[config.mk]
export PLATFORM = asap7
export DESIGN_NAME = hazard_scoreboard_flat
export DESIGN_NICKNAME = d
export VERILOG_FILES = /design/src/rtl/hazard_scoreboard_if.sv /design/src/rtl/hazard_scoreboard.sv /design/src/flat_wrapper.sv
export SDC_FILE = /design/constraint.sdc
export NUM_CORES = 1
export LEC_CHECK = 0
export ABC_CLOCK_PERIOD_IN_PS = 451
export BUFFER_PORTS_ARGS = -buffer_cell BUFx2_ASAP7_75t_R
export CORE_ASPECT_RATIO = 0.6
export CORE_MARGIN = 2
export CORE_UTILIZATION = 53
export CORNER = TC
export DETAILED_ROUTE_END_ITERATION = 6
export PLACE_DENSITY_LB_ADDON = 0.1
export SYNTH_ARGS = -nofsm -noshare
export SYNTH_HDL_FRONTEND = slang
export SYNTH_SLANG_ARGS = --single-unit
[constraint.sdc]
# times in ps, capacitances in fF
create_clock -name clk -period 451 [get_ports clk]
set_input_delay 0 -clock clk [delete_from_list [all_inputs] [get_ports clk]]
set_output_delay 0 -clock clk [all_outputs]
set_load 5 [all_outputs]
[src/rtl/hazard_scoreboard_if.sv]
// Decode-side hazard bundle: ID operands/destination and hold/kill in; stall and EX forwarding selects out.
// Combinational outputs with no handshake; hold freezes the tracked pipeline and stall back-pressures ID/IF.
interface hazard_scoreboard_if #(
    parameter int ADDR_W  = 5,
    parameter int STAGE_W = 2
);
    logic               hold;
    logic               issue_valid;
    logic [ADDR_W-1:0]  issue_rd;
    logic [STAGE_W-1:0] issue_ready_stage;
    logic [ADDR_W-1:0]  rs1;
    logic [ADDR_W-1:0]  rs2;
    logic               rs1_used;
    logic               rs2_used;
    logic               kill_ex;
    logic               stall;
    logic [STAGE_W-1:0] fwd1;
    logic [STAGE_W-1:0] fwd2;
    logic [31:0]        stall_count;

    modport master (
        output hold, issue_valid, issue_rd, issue_ready_stage,
        output rs1, rs2, rs1_used, rs2_used, kill_ex,
        input  stall, fwd1, fwd2, stall_count
    );

    modport slave (
        input  hold, issue_valid, issue_rd, issue_ready_stage,
        input  rs1, rs2, rs1_used, rs2_used, kill_ex,
        output stall, fwd1, fwd2, stall_count
    );
endinterface

[src/rtl/hazard_scoreboard.sv]
// Data-hazard scoreboard tracking in-flight writers EX..WB; stall/fwd are zero-latency from state.
// Stall back-pressures ID/IF; hold freezes all entries. Optional stall counter under HAZARD_STATS_EN.
module hazard_scoreboard #(
    parameter int DEPTH   = 3,
    parameter int ADDR_W  = 5,
    parameter int STAGE_W = $clog2(DEPTH+1)
) (
    input  logic              clk,
    input  logic              reset_n,
    hazard_scoreboard_if.slave sb
);
    // The WB entry is never consulted (register file is write-first), so only EX..DEPTH-1 is stored.
    localparam int LAST = DEPTH - 1;

    logic [LAST:1]      vld_q, vld_d;
    logic [ADDR_W-1:0]  rd_q  [1:LAST];
    logic [ADDR_W-1:0]  rd_d  [1:LAST];
    logic [STAGE_W-1:0] rdy_q [1:LAST];
    logic [STAGE_W-1:0] rdy_d [1:LAST];

    logic               hit1, hit2, haz1, haz2, stall;
    logic [STAGE_W-1:0] k1, k2, rdy1, rdy2;

    always_comb begin
        hit1 = 1'b0;
        hit2 = 1'b0;
        k1   = '0;
        k2   = '0;
        rdy1 = '0;
        rdy2 = '0;
        // Scan oldest to youngest so the youngest match overwrites older ones.
        for (int k = LAST; k >= 1; k--) begin
            if (vld_q[k] && rd_q[k] == sb.rs1 && sb.rs1 != '0 && sb.rs1_used) begin
                hit1 = 1'b1;
                k1   = STAGE_W'(k);
                rdy1 = rdy_q[k];
            end
            if (vld_q[k] && rd_q[k] == sb.rs2 && sb.rs2 != '0 && sb.rs2_used) begin
                hit2 = 1'b1;
                k2   = STAGE_W'(k);
                rdy2 = rdy_q[k];
            end
        end
        haz1  = hit1 && (rdy1 > k1);
        haz2  = hit2 && (rdy2 > k2);
        stall = sb.issue_valid && (haz1 || haz2);
    end

    assign sb.stall = stall;
    assign sb.fwd1  = (hit1 && !haz1 && !stall) ? STAGE_W'(k1 + 1'b1) : '0;
    assign sb.fwd2  = (hit2 && !haz2 && !stall) ? STAGE_W'(k2 + 1'b1) : '0;

    always_comb begin
        vld_d = vld_q;
        rd_d  = rd_q;
        rdy_d = rdy_q;
        if (!sb.hold) begin
            for (int k = LAST; k >= 2; k--) begin
                vld_d[k] = vld_q[k-1] && !(k == 2 && sb.kill_ex);
                rd_d[k]  = rd_q[k-1];
                rdy_d[k] = rdy_q[k-1];
            end
            vld_d[1] = sb.issue_valid && !stall && sb.issue_rd != '0 && sb.issue_ready_stage != '0;
            rd_d[1]  = sb.issue_rd;
            rdy_d[1] = sb.issue_ready_stage;
        end else if (sb.kill_ex) begin
            vld_d[1] = 1'b0;
        end
    end

    always_ff @(posedge clk or negedge reset_n) begin
        if (!reset_n) begin
            vld_q <= '0;
            for (int k = 1; k <= LAST; k++) begin
                rd_q[k]  <= '0;
                rdy_q[k] <= '0;
            end
        end else begin
            vld_q <= vld_d;
            rd_q  <= rd_d;
            rdy_q <= rdy_d;
        end
    end

`ifdef HAZARD_STATS_EN
    logic [31:0] stall_cnt_q, stall_cnt_d;

    always_comb begin
        stall_cnt_d = stall_cnt_q;
        if (stall && !sb.hold && stall_cnt_q != '1)
            stall_cnt_d = stall_cnt_q + 32'd1;
    end

    always_ff @(posedge clk or negedge reset_n) begin
        if (!reset_n)
            stall_cnt_q <= '0;
        else
            stall_cnt_q <= stall_cnt_d;
    end

    assign sb.stall_count = stall_cnt_q;
`else
    assign sb.stall_count = '0;
`endif

    a_ready_stage_legal: assert property (@(posedge clk) disable iff (!reset_n)
        !(sb.issue_valid && int'(sb.issue_ready_stage) > DEPTH));

endmodule

[src/flat_wrapper.sv]
// flat-port wrapper written by rule: the top's interface ports become plain ports
module hazard_scoreboard_flat 
#(
    parameter int DEPTH   = 3,
    parameter int ADDR_W  = 5,
    parameter int STAGE_W = $clog2(DEPTH+1)
)
  (clk, reset_n, sb_hold, sb_issue_valid, sb_issue_rd, sb_issue_ready_stage, sb_rs1, sb_rs2, sb_rs1_used, sb_rs2_used, sb_kill_ex, sb_stall, sb_fwd1, sb_fwd2, sb_stall_count);
  hazard_scoreboard_if #(.ADDR_W(ADDR_W), .STAGE_W(STAGE_W)) sb_i ();
  input  logic clk;
  input  logic reset_n;
  input wire logic [$bits(sb_i.hold)-1:0] sb_hold;
  input wire logic [$bits(sb_i.issue_valid)-1:0] sb_issue_valid;
  input wire logic [$bits(sb_i.issue_rd)-1:0] sb_issue_rd;
  input wire logic [$bits(sb_i.issue_ready_stage)-1:0] sb_issue_ready_stage;
  input wire logic [$bits(sb_i.rs1)-1:0] sb_rs1;
  input wire logic [$bits(sb_i.rs2)-1:0] sb_rs2;
  input wire logic [$bits(sb_i.rs1_used)-1:0] sb_rs1_used;
  input wire logic [$bits(sb_i.rs2_used)-1:0] sb_rs2_used;
  input wire logic [$bits(sb_i.kill_ex)-1:0] sb_kill_ex;
  output wire logic [$bits(sb_i.stall)-1:0] sb_stall;
  output wire logic [$bits(sb_i.fwd1)-1:0] sb_fwd1;
  output wire logic [$bits(sb_i.fwd2)-1:0] sb_fwd2;
  output wire logic [$bits(sb_i.stall_count)-1:0] sb_stall_count;
  assign sb_i.hold = sb_hold;
  assign sb_i.issue_valid = sb_issue_valid;
  assign sb_i.issue_rd = sb_issue_rd;
  assign sb_i.issue_ready_stage = sb_issue_ready_stage;
  assign sb_i.rs1 = sb_rs1;
  assign sb_i.rs2 = sb_rs2;
  assign sb_i.rs1_used = sb_rs1_used;
  assign sb_i.rs2_used = sb_rs2_used;
  assign sb_i.kill_ex = sb_kill_ex;
  assign sb_stall = sb_i.stall;
  assign sb_fwd1 = sb_i.fwd1;
  assign sb_fwd2 = sb_i.fwd2;
  assign sb_stall_count = sb_i.stall_count;
  hazard_scoreboard #(.DEPTH(DEPTH), .ADDR_W(ADDR_W), .STAGE_W(STAGE_W)) u_core (.clk(clk), .reset_n(reset_n), .sb(sb_i));
endmodule
; ---- Word-level counts from Yosys, hierarchy flattened
; Index checks and enable logic that the tools add are counted.
[totals]
register_bits = 16
out_inout_bits = 37
elab_cells = 63
[op_classes]
add_sub_neg = 2
order_cmp = 2
n_eq_ne = 5
muxes = 16
reduce_logical = 32
[op_table]
columns = operator, n
row1 = $logic_and 1x1->1, 23
row2 = $eq 5x5->1, 4
row3 = $mux 2, 10
row4 = $reduce_bool 5->1, 3
row5 = $mux 1, 6
row6 = $add 2x1->2 const B, 2
row7 = $gt 2x2->1, 2
row8 = $logic_not 1->1, 4
row9 = $ne 2x1->1 const B, 1
row10 = $reduce_bool 2->1, 1
row11 = $logic_or 1x1->1, 1

; ---- Longest topological paths before layout
; Gate-level depths: netlist (run 1).
[depth]
word_depth = 15
mapped_depth = 6
ltp_nobuf = 6

; ---- Worst setup path after synthesis (run 1)
; No wires, ideal clock.
[synth_path]
path_type = register to output
from = register u_core.rd_q[8] (netlist bit)
to = output port sb_fwd1[1]
arrival_ps = 297.8
required_ps = 451.0
slack_ps = 153.2
path_stages_with_launch = 7
path_cell_list = DFFASRHQNx1 > XNOR2x2 > OR4x1 > OR4x1 > AOI211x1 > AO31x2 > AOI21x1
[synth_between]
elab_chain_len = 12
elab_cells_between_ends = 26
[synth_rtl]
columns = item, line_no
row1 = from (decl), hazard_scoreboard.sv:16  ; logic [ADDR_W-1:0] rd_q [1:LAST];
row2 = from (signal assigned), hazard_scoreboard.sv:80  ; rd_q <= rd_d;
row3 = $eq 5x5->1 (on tied branches), "hazard_scoreboard.sv:33, hazard_scoreboard.sv:38"
row4 = $logic_and 1x1->1 (on tied branches) (3 in series), "hazard_scoreboard.sv:33, hazard_scoreboard.sv:38"
row5 = $mux 2 (on tied branches), "hazard_scoreboard.sv:33, hazard_scoreboard.sv:38"
row6 = $gt 2x2->1 (on tied branches), "hazard_scoreboard.sv:44, hazard_scoreboard.sv:45"
row7 = $logic_and 1x1->1 (on tied branches), "hazard_scoreboard.sv:44, hazard_scoreboard.sv:45"
row8 = $logic_or 1x1->1 *, hazard_scoreboard.sv:46  ; stall = sb.issue_valid && (haz1 || haz2);
row9 = $logic_and 1x1->1 *, hazard_scoreboard.sv:46
row10 = net sb_stall, flat_wrapper.sv:21  ; output wire logic [$bits(sb_i.stall)-1:0] sb_stall;
row11 = $logic_not 1->1 *, hazard_scoreboard.sv:50  ; assign sb.fwd1 = (hit1 && !haz1 && !stall) ? STAGE_W'(k1 + 1'b1) : '0;
row12 = $logic_and 1x1->1 *, hazard_scoreboard.sv:50
row13 = $mux 2 *, hazard_scoreboard.sv:50
row14 = to (decl), flat_wrapper.sv:22  ; output wire logic [$bits(sb_i.fwd1)-1:0] sb_fwd1;
; The timed path passes the listed nets; every way through them passes the cells marked *.

; ---- Final worst setup path (run 1)
[layout_path]
from = register u_core.rd_q[9] (netlist bit)
to = output port sb_fwd2[1]
[layout_between]
elab_chain_len = 12
elab_cells_between_ends = 26
[layout_rtl]
columns = item, line_no
row1 = $eq 5x5->1 (on tied branches), "hazard_scoreboard.sv:33, hazard_scoreboard.sv:38"
row2 = $logic_and 1x1->1 (on tied branches) (3 in series), "hazard_scoreboard.sv:33, hazard_scoreboard.sv:38"
row3 = $mux 2 (on tied branches), "hazard_scoreboard.sv:33, hazard_scoreboard.sv:38"
row4 = $gt 2x2->1 (on tied branches), "hazard_scoreboard.sv:44, hazard_scoreboard.sv:45"
row5 = $logic_and 1x1->1 (on tied branches), "hazard_scoreboard.sv:44, hazard_scoreboard.sv:45"
row6 = $logic_or 1x1->1, hazard_scoreboard.sv:46
row7 = $logic_and 1x1->1, hazard_scoreboard.sv:46
row8 = $logic_not 1->1, hazard_scoreboard.sv:51  ; assign sb.fwd2 = (hit2 && !haz2 && !stall) ? STAGE_W'(k2 + 1'b1) : '0;
row9 = $logic_and 1x1->1, hazard_scoreboard.sv:51
row10 = $mux 2 *, hazard_scoreboard.sv:51
row11 = to (decl), flat_wrapper.sv:23  ; output wire logic [$bits(sb_i.fwd2)-1:0] sb_fwd2;
; Mark *: on every way between the ends. The rest lies on a longest branch, timed or not.

==> results of run 1 <==
## Yosys cell counts
cell type,count,share of area (%)
INVx1,10,2.4
XNOR2x2,8,6.9
AO22x1,1,0.71
TIEHIx1,1,0.24
AND5x1,2,1.3
XOR2x2,10,8.7
OR4x1,4,2.2
OR2x2,5,2.4
XNOR2x1,2,1.9
AO31x2,1,1.3
BUFx2,34,13
TIELOx1,1,0.24
OR5x1,3,1.9
DFFASRHQNx1,16,33
AND2x2,8,3.8
OA21x2,7,3.9
AO32x1,1,0.63
NOR2x1,4,1.9
NAND2x1,12,5.7
AOI211x1,1,0.94
AND4x1,3,1.7
AO21x1,9,4.2
AOI21x1,2,1.3
## registers in the layout, summed over array words and instances, names as in the netlist
name / count
u_core.rdy_q: 4
u_core.vld_q: 2
u_core.rd_q: 10
## report_power, final
group | switching [mW] | internal [mW]
combinational | 0.0222 | 0.0207
clock | 0.0124 | 0.00693
sequential | 0.00487 | 0.0378
total | 0.0395 | 0.0654
## through the flow
step	hold WS [ps]	util (%)	worst slack, ps	total power [mW]
finish	6.040	69.55	88.20	0.1049
global placement	10.15	64.42	145.4	0.08260
global route	5.908	69.55	77.52	0.1087
CTS	4.439	69.55	89.46	0.1047
detailed placement	10.64	64.42	141.9	0.08296
floorplan	-21.16	-	153.2	0.07964
## kinds of logic after synthesis
| group | synth area share, % |
|---|---|
| other | 0.4721 |
| AND/OR/NAND/NOR | 20.69 |
| XOR/XNOR | 17.47 |
| buffers and inverters | 15.74 |
| AO/OA/AOI/OAI | 12.90 |
| flip-flops | 32.73 |
## cell type report
| class | count | share of cell area, % |
|---|---|---|
| Multi-Input combinational cell | 83 | 41.66 |
| Sequential cell | 16 | 26.70 |
| Timing Repair Buffer | 48 | 15.40 |
| Tie cell | 48 | 9.243 |
| Tap cell | 32 | 4.108 |
| Inverter | 10 | 1.926 |
| Clock buffer | 3 | 0.9628 |
## repair_timing
action                                  4_1_cts  5_1_grt
resized for setup                             0        0
endpoints found under the setup margin        0        0
hold endpoints to repair                     25        0
hold buffers                                 20        0
## final timing paths
kind	startpoint	to	slack, ps	cells after the start
max	u_core.rd_q[9]	sb_fwd2[1]	88	7
max in group asynchronous	reset_n	u_core.rdy_q[0]	421	4
min	sb_hold	u_core.rdy_q[0]	6	3
max reg2reg	u_core.rd_q[9]	u_core.vld_q[1]	130	7
min reg2reg	u_core.rdy_q[2]	u_core.rdy_q[0]	70	2
min in group asynchronous	reset_n	u_core.rdy_q[1]	6	4
## worst reg2reg max path, delay by kind of cell (launching register included)
kind            cells  stage delay, ps
simple gates        3              98
xor+xnor            1              44
compound gates      2              67
buf+inv             1              19
flops               1              77
## per-layer routing
layer  wire length (µm)  track usage, %  vias up
M7                    0               0        -
M4                   69           3.513       20
M2                  199           13.25      722
M5                   18           1.747        0
M1                    -               -      519
M6                    0               0        0
M3                  153           7.513      111
==> impl_metrics.json, run 1 <==
{
  "status": "completed",
  "grt_remaining_overflow": 0,
  "start_util_pct": 56.74,
  "cap_viol_max_count": 0,
  "port-buffer-count": 28,
  "die-area_um2": 99.81,
  "worstMarginPinSlew_ps": 92.09,
  "hold_viol": 0,
  "dp_cells": 217,
  "grt_pass1_vias": 1262,
  "mostFrequentLayoutCells": "BUFx2, TIELOx1, DFFASRHQNx1, TIEHIx1, NAND2x1",
  "synth.cell_area_um2": 18.53,
  "yosysUniqueCellTypes": 23,
  "crit_type": "flip-flop to output pin",
  "clock_skew_ps": 3.261,
  "path_clk_slew_ps": 27,
  "fill_cells": 186,
  "die_w_um": 11.63,
  "num_vias": 1372,
  "placed_cell_area_um2": 21.04,
  "path_delay_family": "compound AO/OA/AOI/OAI gates",
  "drive_gt1_share_pct": 43.27,
  "rsz0062_at_grt": "no",
  "cts_max_level": 1,
  "postCtsSetupBuffers": 0,
  "period_minus_slack_ps": 362.8,
  "syn_inst": 145,
  "wire_per_inst_um": 1.833,
  "drc": 0,
  "setup_viol": 0,
  "final_cells": 240,
  "maxSlewViolCount": 0,
  "regArea_um2": 6.065,
  "crit_path_end_kind": "output pin",
  "hp-class": "input port to flip-flop",
  "powerDensity_mw_per_mm2": 4620,
  "wl_um": 440,
  "clk_latency_ps": 43,
  "multi_input_area_um2": 9.462,
  "dr.pass1.iters": 2,
  "grt_max_degree": 25,
  "avgSynthCellArea_um2": 0.1278,
  "cpMostUsedCell": "OR4x1",
  "synth_warnings": 1,
  "drtIter0Drc": 15,
  "cts_buffers": 3,
  "ant_nets": 0,
  "gp_congestion": 0.5673,
  "grt_pass1_wl_um": 683,
  "fin_tns_setup_ps": 0,
  "slew_headroom_pct": 71.22,
  "die_height_um": 8.580,
  "synth_seq_cells": 16,
  "p_leak_nw": 14.95,
  "crit_fanout": 5,
  "vias_per_cell": 5.717,
  "stdcell_area_um2": 22.72,
  "cts_tree": "done",
  "critPathArrivalTime_ps": 363,
  "cpMaxStageDelayCell": "DFFASRHQNx1",
  "core_um2": 32.66,
  "area_growth_pct": 22.58,
  "dp_hpwl_um": 367.2,
  "final_common_cell": "BUFx2",
  "crit_buf_inv": 1,
  "ys_seq_area_share_pct": 32.73,
  "crit_required_ps": 451,
  "crit_chain": "XNOR2x2 -> OR4x1 -> OR4x1 -> AOI211x1 -> AO31x2 -> AOI21x1 -> BUFx2",
  "num_rows": 16,
  "peakVddDrop_v": 0.001085,
  "max_stage_delay_ps": 77,
  "grt.total_usage_pct": 5.226,
  "clock_sinks": 16,
  "finalCritPeriodShare_pct": 80.44,
  "max_freq_mhz": 2756,
  "cts-root-buf": "BUFx2",
  "n_antenna_cell": 0,
  "critPathLaunchType": "flip-flop",
  "fin_nets": 234,
  "io_pins": 61,
  "clockBufferDepth": 2
}
(Power assumes the default switching activity.)
==> run 2, diff against run 1 <==
- ABC_CLOCK_PERIOD_IN_PS: 451 -> 290
- CORE_UTILIZATION: 53 -> 44
- clock period: 451 -> 290 ps (I/O delays scaled with it)
==> impl_metrics.json, run 2 (synthesis results as in run 1) <==
{
  "critPathArrivalTime_ps": 344,
  "seq_power_share_pct": 36.5,
  "drtIter0Drc": 20,
  "wl_um": 459,
  "final_common_cell": "BUFx2",
  "crit_type": "flip-flop to output pin",
  "vias_per_cell": 5.496,
  "fin_tns_setup_ps": -260.2,
  "die-area_um2": 111.7,
  "reg2reg_to": "u_core.vld_q[1]",
  "status": "finished, violations left",
  "grt_use_m4_pct": 1.657,
  "grt_pass1_wl_um": 715,
  "cts-root-buf": "BUFx2",
  "wire_per_inst_um": 1.807,
  "start_util_pct": 45.85,
  "grt_pass1_vias": 1324,
  "hp-class": "input port to async pin",
  "crit_path_end_kind": "output pin",
  "cts_buffers": 3,
  "setup_slack_ps": -54.11,
  "port-buffer-count": 28,
  "grt.m2_usage_pct": 12.41,
  "ant_nets": 0,
  "cts_tree": "done",
  "clockBufferDepth": 2,
  "stdcell_area_um2": 23.87,
  "largest_reg_flops": 10,
  "ff2ff_path_depth": 7,
  "peakVddDrop_v": 0.002047,
  "mostFrequentLayoutCells": "BUFx2, TIELOx1, DFFASRHQNx1, TIEHIx1, BUFx3",
  "gr-max-usage-layer": "M2",
  "pre_cts_ws_ps": -10.52,
  "grt.total_usage_pct": 4.979,
  "cts_max_level": 1,
  "r2r-start": "u_core.rd_q[8]",
  "whs_ps": 2.618,
  "fin_nets": 243,
  "setup_viol": 6,
  "critPathLaunchType": "flip-flop",
  "hold_viol": 0,
  "num_rows": 18,
  "crit_required_ps": 290,
  "critPathCapture": "sb_fwd1[1]",
  "grt_max_degree": 25,
  "dr.pass1.iters": 2,
  "violations": "setup timing",
  "core_um2": 40.42,
  "io_pins": 61,
  "drc": 0,
  "crit_path_start": "u_core.rd_q[8]",
  "power.switching_mw": 0.06335,
  "finalCritPeriodShare_pct": 118.7,
  "combPwrFrac_pct": 39.8,
  "gp_congestion": 0.5875,
  "dp_hpwl_um": 386,
  "intPower_mw": 0.1157,
  "area_growth_pct": 28.80,
  "die_height_um": 9.027,
  "cap_viol_max_count": 0,
  "worstMarginPinSlew_ps": 97.26,
  "clk_latency_ps": 44,
  "grt_remaining_overflow": 0,
  "clock_sinks": 16,
  "max_freq_mhz": 2906,
  "clock_skew_ps": 3.317,
  "die_w_um": 12.38,
  "rsz0062_at_grt": "yes",
  "r2r_slack_ps": -15,
  "n_antenna_cell": 0,
  "drive_gt1_share_pct": 46.33,
  "p_leak_nw": 16.84,
  "powerDensity_mw_per_mm2": 7502,
  "placed_cell_area_um2": 21.86,
  "num_vias": 1396,
  "final_cells": 254,
  "dp_cells": 229,
  "clock_power_share_pct": 23.7,
  "max_flop_register": "u_core.rd_q",
  "grt_use_m3_pct": 8.020,
  "swShare_pct": 35.38,
  "period_minus_slack_ps": 344.1,
  "maxSlewViolCount": 0,
  "path_clk_slew_ps": 29,
  "slew_headroom_pct": 69.61,
  "top_regs": "u_core.rd_q: 10 flops, u_core.rdy_q: 4 flops, u_core.vld_q: 2 flops",
  "crit_fanout": 4
}
==> run 2: changes by cell type in the layout (fill, tap and decap cells not counted) <==
cell	before	now
BUFx2	51	47
AO22x2	0	1
AO22x1	1	0
BUFx3	0	13
BUFx8	0	1
==> run 2: cell type report <==
cell class	count	area [µm²]
Fill cell	228	16.55
Multi-Input combinational cell	83	9.477
Sequential cell	16	6.065
Timing Repair Buffer	57	4.345
Tie cell	48	2.100
Tap cell	36	1.050
Inverter	10	0.4374
Clock buffer	4	0.3937
==> run 2: power groups by stage <==
| stage | registers, mW | clock network, mW | logic [mW] |
|---|---|---|---|
| detailed placement | 0.0669 | 0 | 0.0656 |
| global route | 0.0657 | 0.0452 | 0.0746 |
| global placement | 0.0668 | 0 | 0.0653 |
| floorplan | 0.0666 | 0 | 0.0572 |
| finish | 0.0653 | 0.0424 | 0.0713 |
| CTS | 0.0653 | 0.0431 | 0.0703 |
==> run 2: timing repair <==
action / in CTS / in global routing
resized for setup: 5 / 0
hold buffers: 20 / 0
pin swaps: 7 / 6
endpoints found under the setup margin: 6 / 6
hold endpoints to repair: 25 / 0
setup buffers: 1 / 0
==> run 2: worst max-delay path, stage by stage (launching register included) <==
cell and delay, ps:
DFFASRHQNx1 74, XNOR2x2 40, OR4x1 37, OR4x1 49, AO22x2 35, AO31x2 26
AOI21x1 13, BUFx3 24
==> run 2: stage by stage <==
step / power, mW / util (%)
floorplan: 0.1238 / -
global placement: 0.1321 / 54.08
detailed placement: 0.1325 / 54.08
CTS: 0.1787 / 59.05
global route: 0.1856 / 59.05
finish: 0.1791 / 59.05
==> run 2: worst min path at each step <==
stage	from	to	slack, ps	cells past startpoint
floorplan	reset_n	u_core.rd_q[0]	-21	0
global placement	reset_n	u_core.rdy_q[1]	10	1
detailed placement	reset_n	u_core.rdy_q[1]	11	1
CTS	reset_n	u_core.rdy_q[1]	4	4
global route	reset_n	u_core.rdy_q[1]	4	4
finish	reset_n	u_core.rdy_q[1]	3	4
==> run 2: layer usage <==
metal	vias up	wire, µm
M5	0	36
M1	540	-
M2	714	197
M4	31	56
M3	111	168
M7	-	0
M6	0	0
==> run 3, diff against run 2 <==
- PLACE_DENSITY_LB_ADDON: 0.1 -> 0.15
==> impl_metrics.json, run 3 (synthesis results as in run 1) <==
{
  "mostFrequentLayoutCells": "BUFx2, TIELOx1, DFFASRHQNx1, TIEHIx1, BUFx3",
  "routedLengthm2_um": 204,
  "grt_max_degree": 25,
  "port-buffer-count": 28,
  "grt_use_m4_pct": 2.486,
  "critPathArrivalTime_ps": 343,
  "path_depth": 7,
  "num_vias": 1385,
  "period_minus_slack_ps": 343.2,
  "crit_buf_inv": 1,
  "violations": "setup timing",
  "hp-class": "input port to async pin",
  "grt_remaining_overflow": 0,
  "vias_per_cell": 5.453,
  "gp_congestion": 0.5754,
  "max_stage_delay_ps": 78,
  "max_flop_register": "u_core.rd_q",
  "cpMaxStageDelayCell": "DFFASRHQNx1",
  "cts_tree": "done",
  "crit_required_ps": 290,
  "start_util_pct": 45.85,
  "hold_viol": 0,
  "area_growth_pct": 28.33,
  "cts_buffers": 3,
  "fin_nets": 244,
  "grt_pass1_vias": 1303,
  "ant_nets": 0,
  "wl_m4_um": 64,
  "io_pins": 61,
  "setup_viol": 6,
  "maxSlewViolCount": 0,
  "cts_max_level": 1,
  "crit_chain": "XNOR2x2 -> OR4x1 -> OR4x1 -> AO22x2 -> AO31x2 -> AOI21x1 -> BUFx3",
  "max_freq_mhz": 2914,
  "dr.pass1.iters": 2,
  "dp_hpwl_um": 390.3,
  "final_cells": 254,
  "wire_per_inst_um": 1.807,
  "critPathLaunchType": "flip-flop",
  "stdcell_area_um2": 23.78,
  "path_clk_slew_ps": 26,
  "grt_use_m3_pct": 7.964,
  "core_um2": 40.42,
  "crit_path_end_kind": "output pin",
  "die_height_um": 9.027,
  "cap_viol_max_count": 0,
  "crit_fanout": 4,
  "die-area_um2": 111.7,
  "finalCritPeriodShare_pct": 118.3,
  "power_mw": 0.1666,
  "largest_reg_flops": 10,
  "clock_sinks": 16,
  "crit_type": "flip-flop to output pin",
  "grt.total_usage_pct": 4.941,
  "wl_m3_um": 162,
  "cpMostUsedCell": "OR4x1",
  "rsz0062_at_grt": "yes",
  "grt_pass1_wl_um": 708,
  "die_w_um": 12.38,
  "status": "finished, violations left",
  "critPathCapture": "sb_fwd2[1]",
  "top_regs": "u_core.rd_q: 10 flops, u_core.rdy_q: 4 flops, u_core.vld_q: 2 flops",
  "clockBufferDepth": 2,
  "path_delay_family": "simple AND/OR/NAND/NOR gates",
  "worstMarginPinSlew_ps": 96.11,
  "gr-max-usage-layer": "M2",
  "cts-root-buf": "BUFx2",
  "reg2reg_to": "u_core.vld_q[1]",
  "dp_cells": 228,
  "r2r-start": "u_core.rd_q[9]",
  "clock_skew_ps": 2.850,
  "ff2ff_path_depth": 7,
  "fill_cells": 253,
  "p_leak_nw": 16.71,
  "slew_headroom_pct": 69.97,
  "clk_latency_ps": 42,
  "final_common_cell": "BUFx2",
  "grt.m2_usage_pct": 12.22,
  "drtIter0Drc": 42,
  "crit_path_start": "u_core.rd_q[9]",
  "placed_cell_area_um2": 21.77,
  "r2r_slack_ps": -19,
  "powerDensity_mw_per_mm2": 7006,
  "n_antenna_cell": 0,
  "setup_slack_ps": -53.17,
  "num_rows": 18,
  "drive_gt1_share_pct": 46.33,
  "drc": 0,
  "peakVddDrop_v": 0.001658,
  "wl_um": 459
}
## run 3: cell count changes in the layout (fill, tap and decap cells not counted)
| cell | before | now |
|---|---|---|
| BUFx8 | 1 | 0 |
| BUFx3 | 13 | 14 |
## run 3: report_power, final
| group | internal [mW] | switching (mW) | total (mW) | leakage, nW |
|---|---|---|---|---|
| registers | 0.0588 | 0.00675 | 0.0656 | 2.80 |
| logic | 0.0351 | 0.0364 | 0.0714 | 13.7 |
| clock network | 0.0108 | 0.0188 | 0.0296 | 0.205 |
| total | 0.105 | 0.0619 | 0.167 | 16.7 |
## run 3: worst min-delay path by stage
stage                            startpoint               to  slack [ps]
finish                              reset_n   u_core.rd_q[4]           5
global route        sb_issue_ready_stage[1]  u_core.rdy_q[3]           6
CTS                                 sb_hold  u_core.rdy_q[0]           5
detailed placement                  reset_n   u_core.rd_q[4]          11
global placement                    reset_n   u_core.rd_q[9]          12
floorplan                           reset_n   u_core.rd_q[0]         -21
## run 3: worst reg2reg max path, stage delays in order, from the launching register on
cell         delay (ps)
DFFASRHQNx1          78
XNOR2x2              43
OR4x1                34
OR4x1                49
AO22x2               34
BUFx3                19
NAND2x1              10
AO32x1               26
## run 3: per-layer routing
metal	part of all wire, %	vias to the layer above
M7	0	-
M1	-	539
M6	0	0
M3	35	105
M5	5.9	0
M4	14	27
M2	44	714
## run 3: what timing repair did
| action | in CTS | in global routing |
|---|---|---|
| hold endpoints to repair | 25 | 0 |
| setup buffers | 2 | 1 |
| hold buffers | 20 | 0 |
| setup endpoints to repair | 6 | 6 |
| resized for setup | 5 | 0 |
| pin swaps | 9 | 1 |
## run 3: layout make-up
cell class | instances | area [µm²] | area share [%]
inverters | 10 | 0.4374 | 1.839
flip-flops and latches | 16 | 6.065 | 25.51
well taps | 36 | 1.050 | 4.414
repair buffers | 58 | 4.432 | 18.64
tie cells | 48 | 2.100 | 8.829
clock buffers | 3 | 0.2187 | 0.9197
multi-input cells | 83 | 9.477 | 39.85
## run 3: stage by stage
stage | setup TNS (ps) | setup slack [ps] | util [%] | hold slack, ps
after CTS | -257.7 | -52.33 | 58.62 | 5.291
after global placement | -13.75 | -6.787 | 53.86 | 11.56
after floorplan | -13.82 | -6.910 | - | -21.16
after global routing | -312.1 | -62.15 | 58.84 | 5.789
after detailed placement | -27.08 | -11.17 | 53.86 | 11.34
final | -263.7 | -53.17 | 58.84 | 4.924
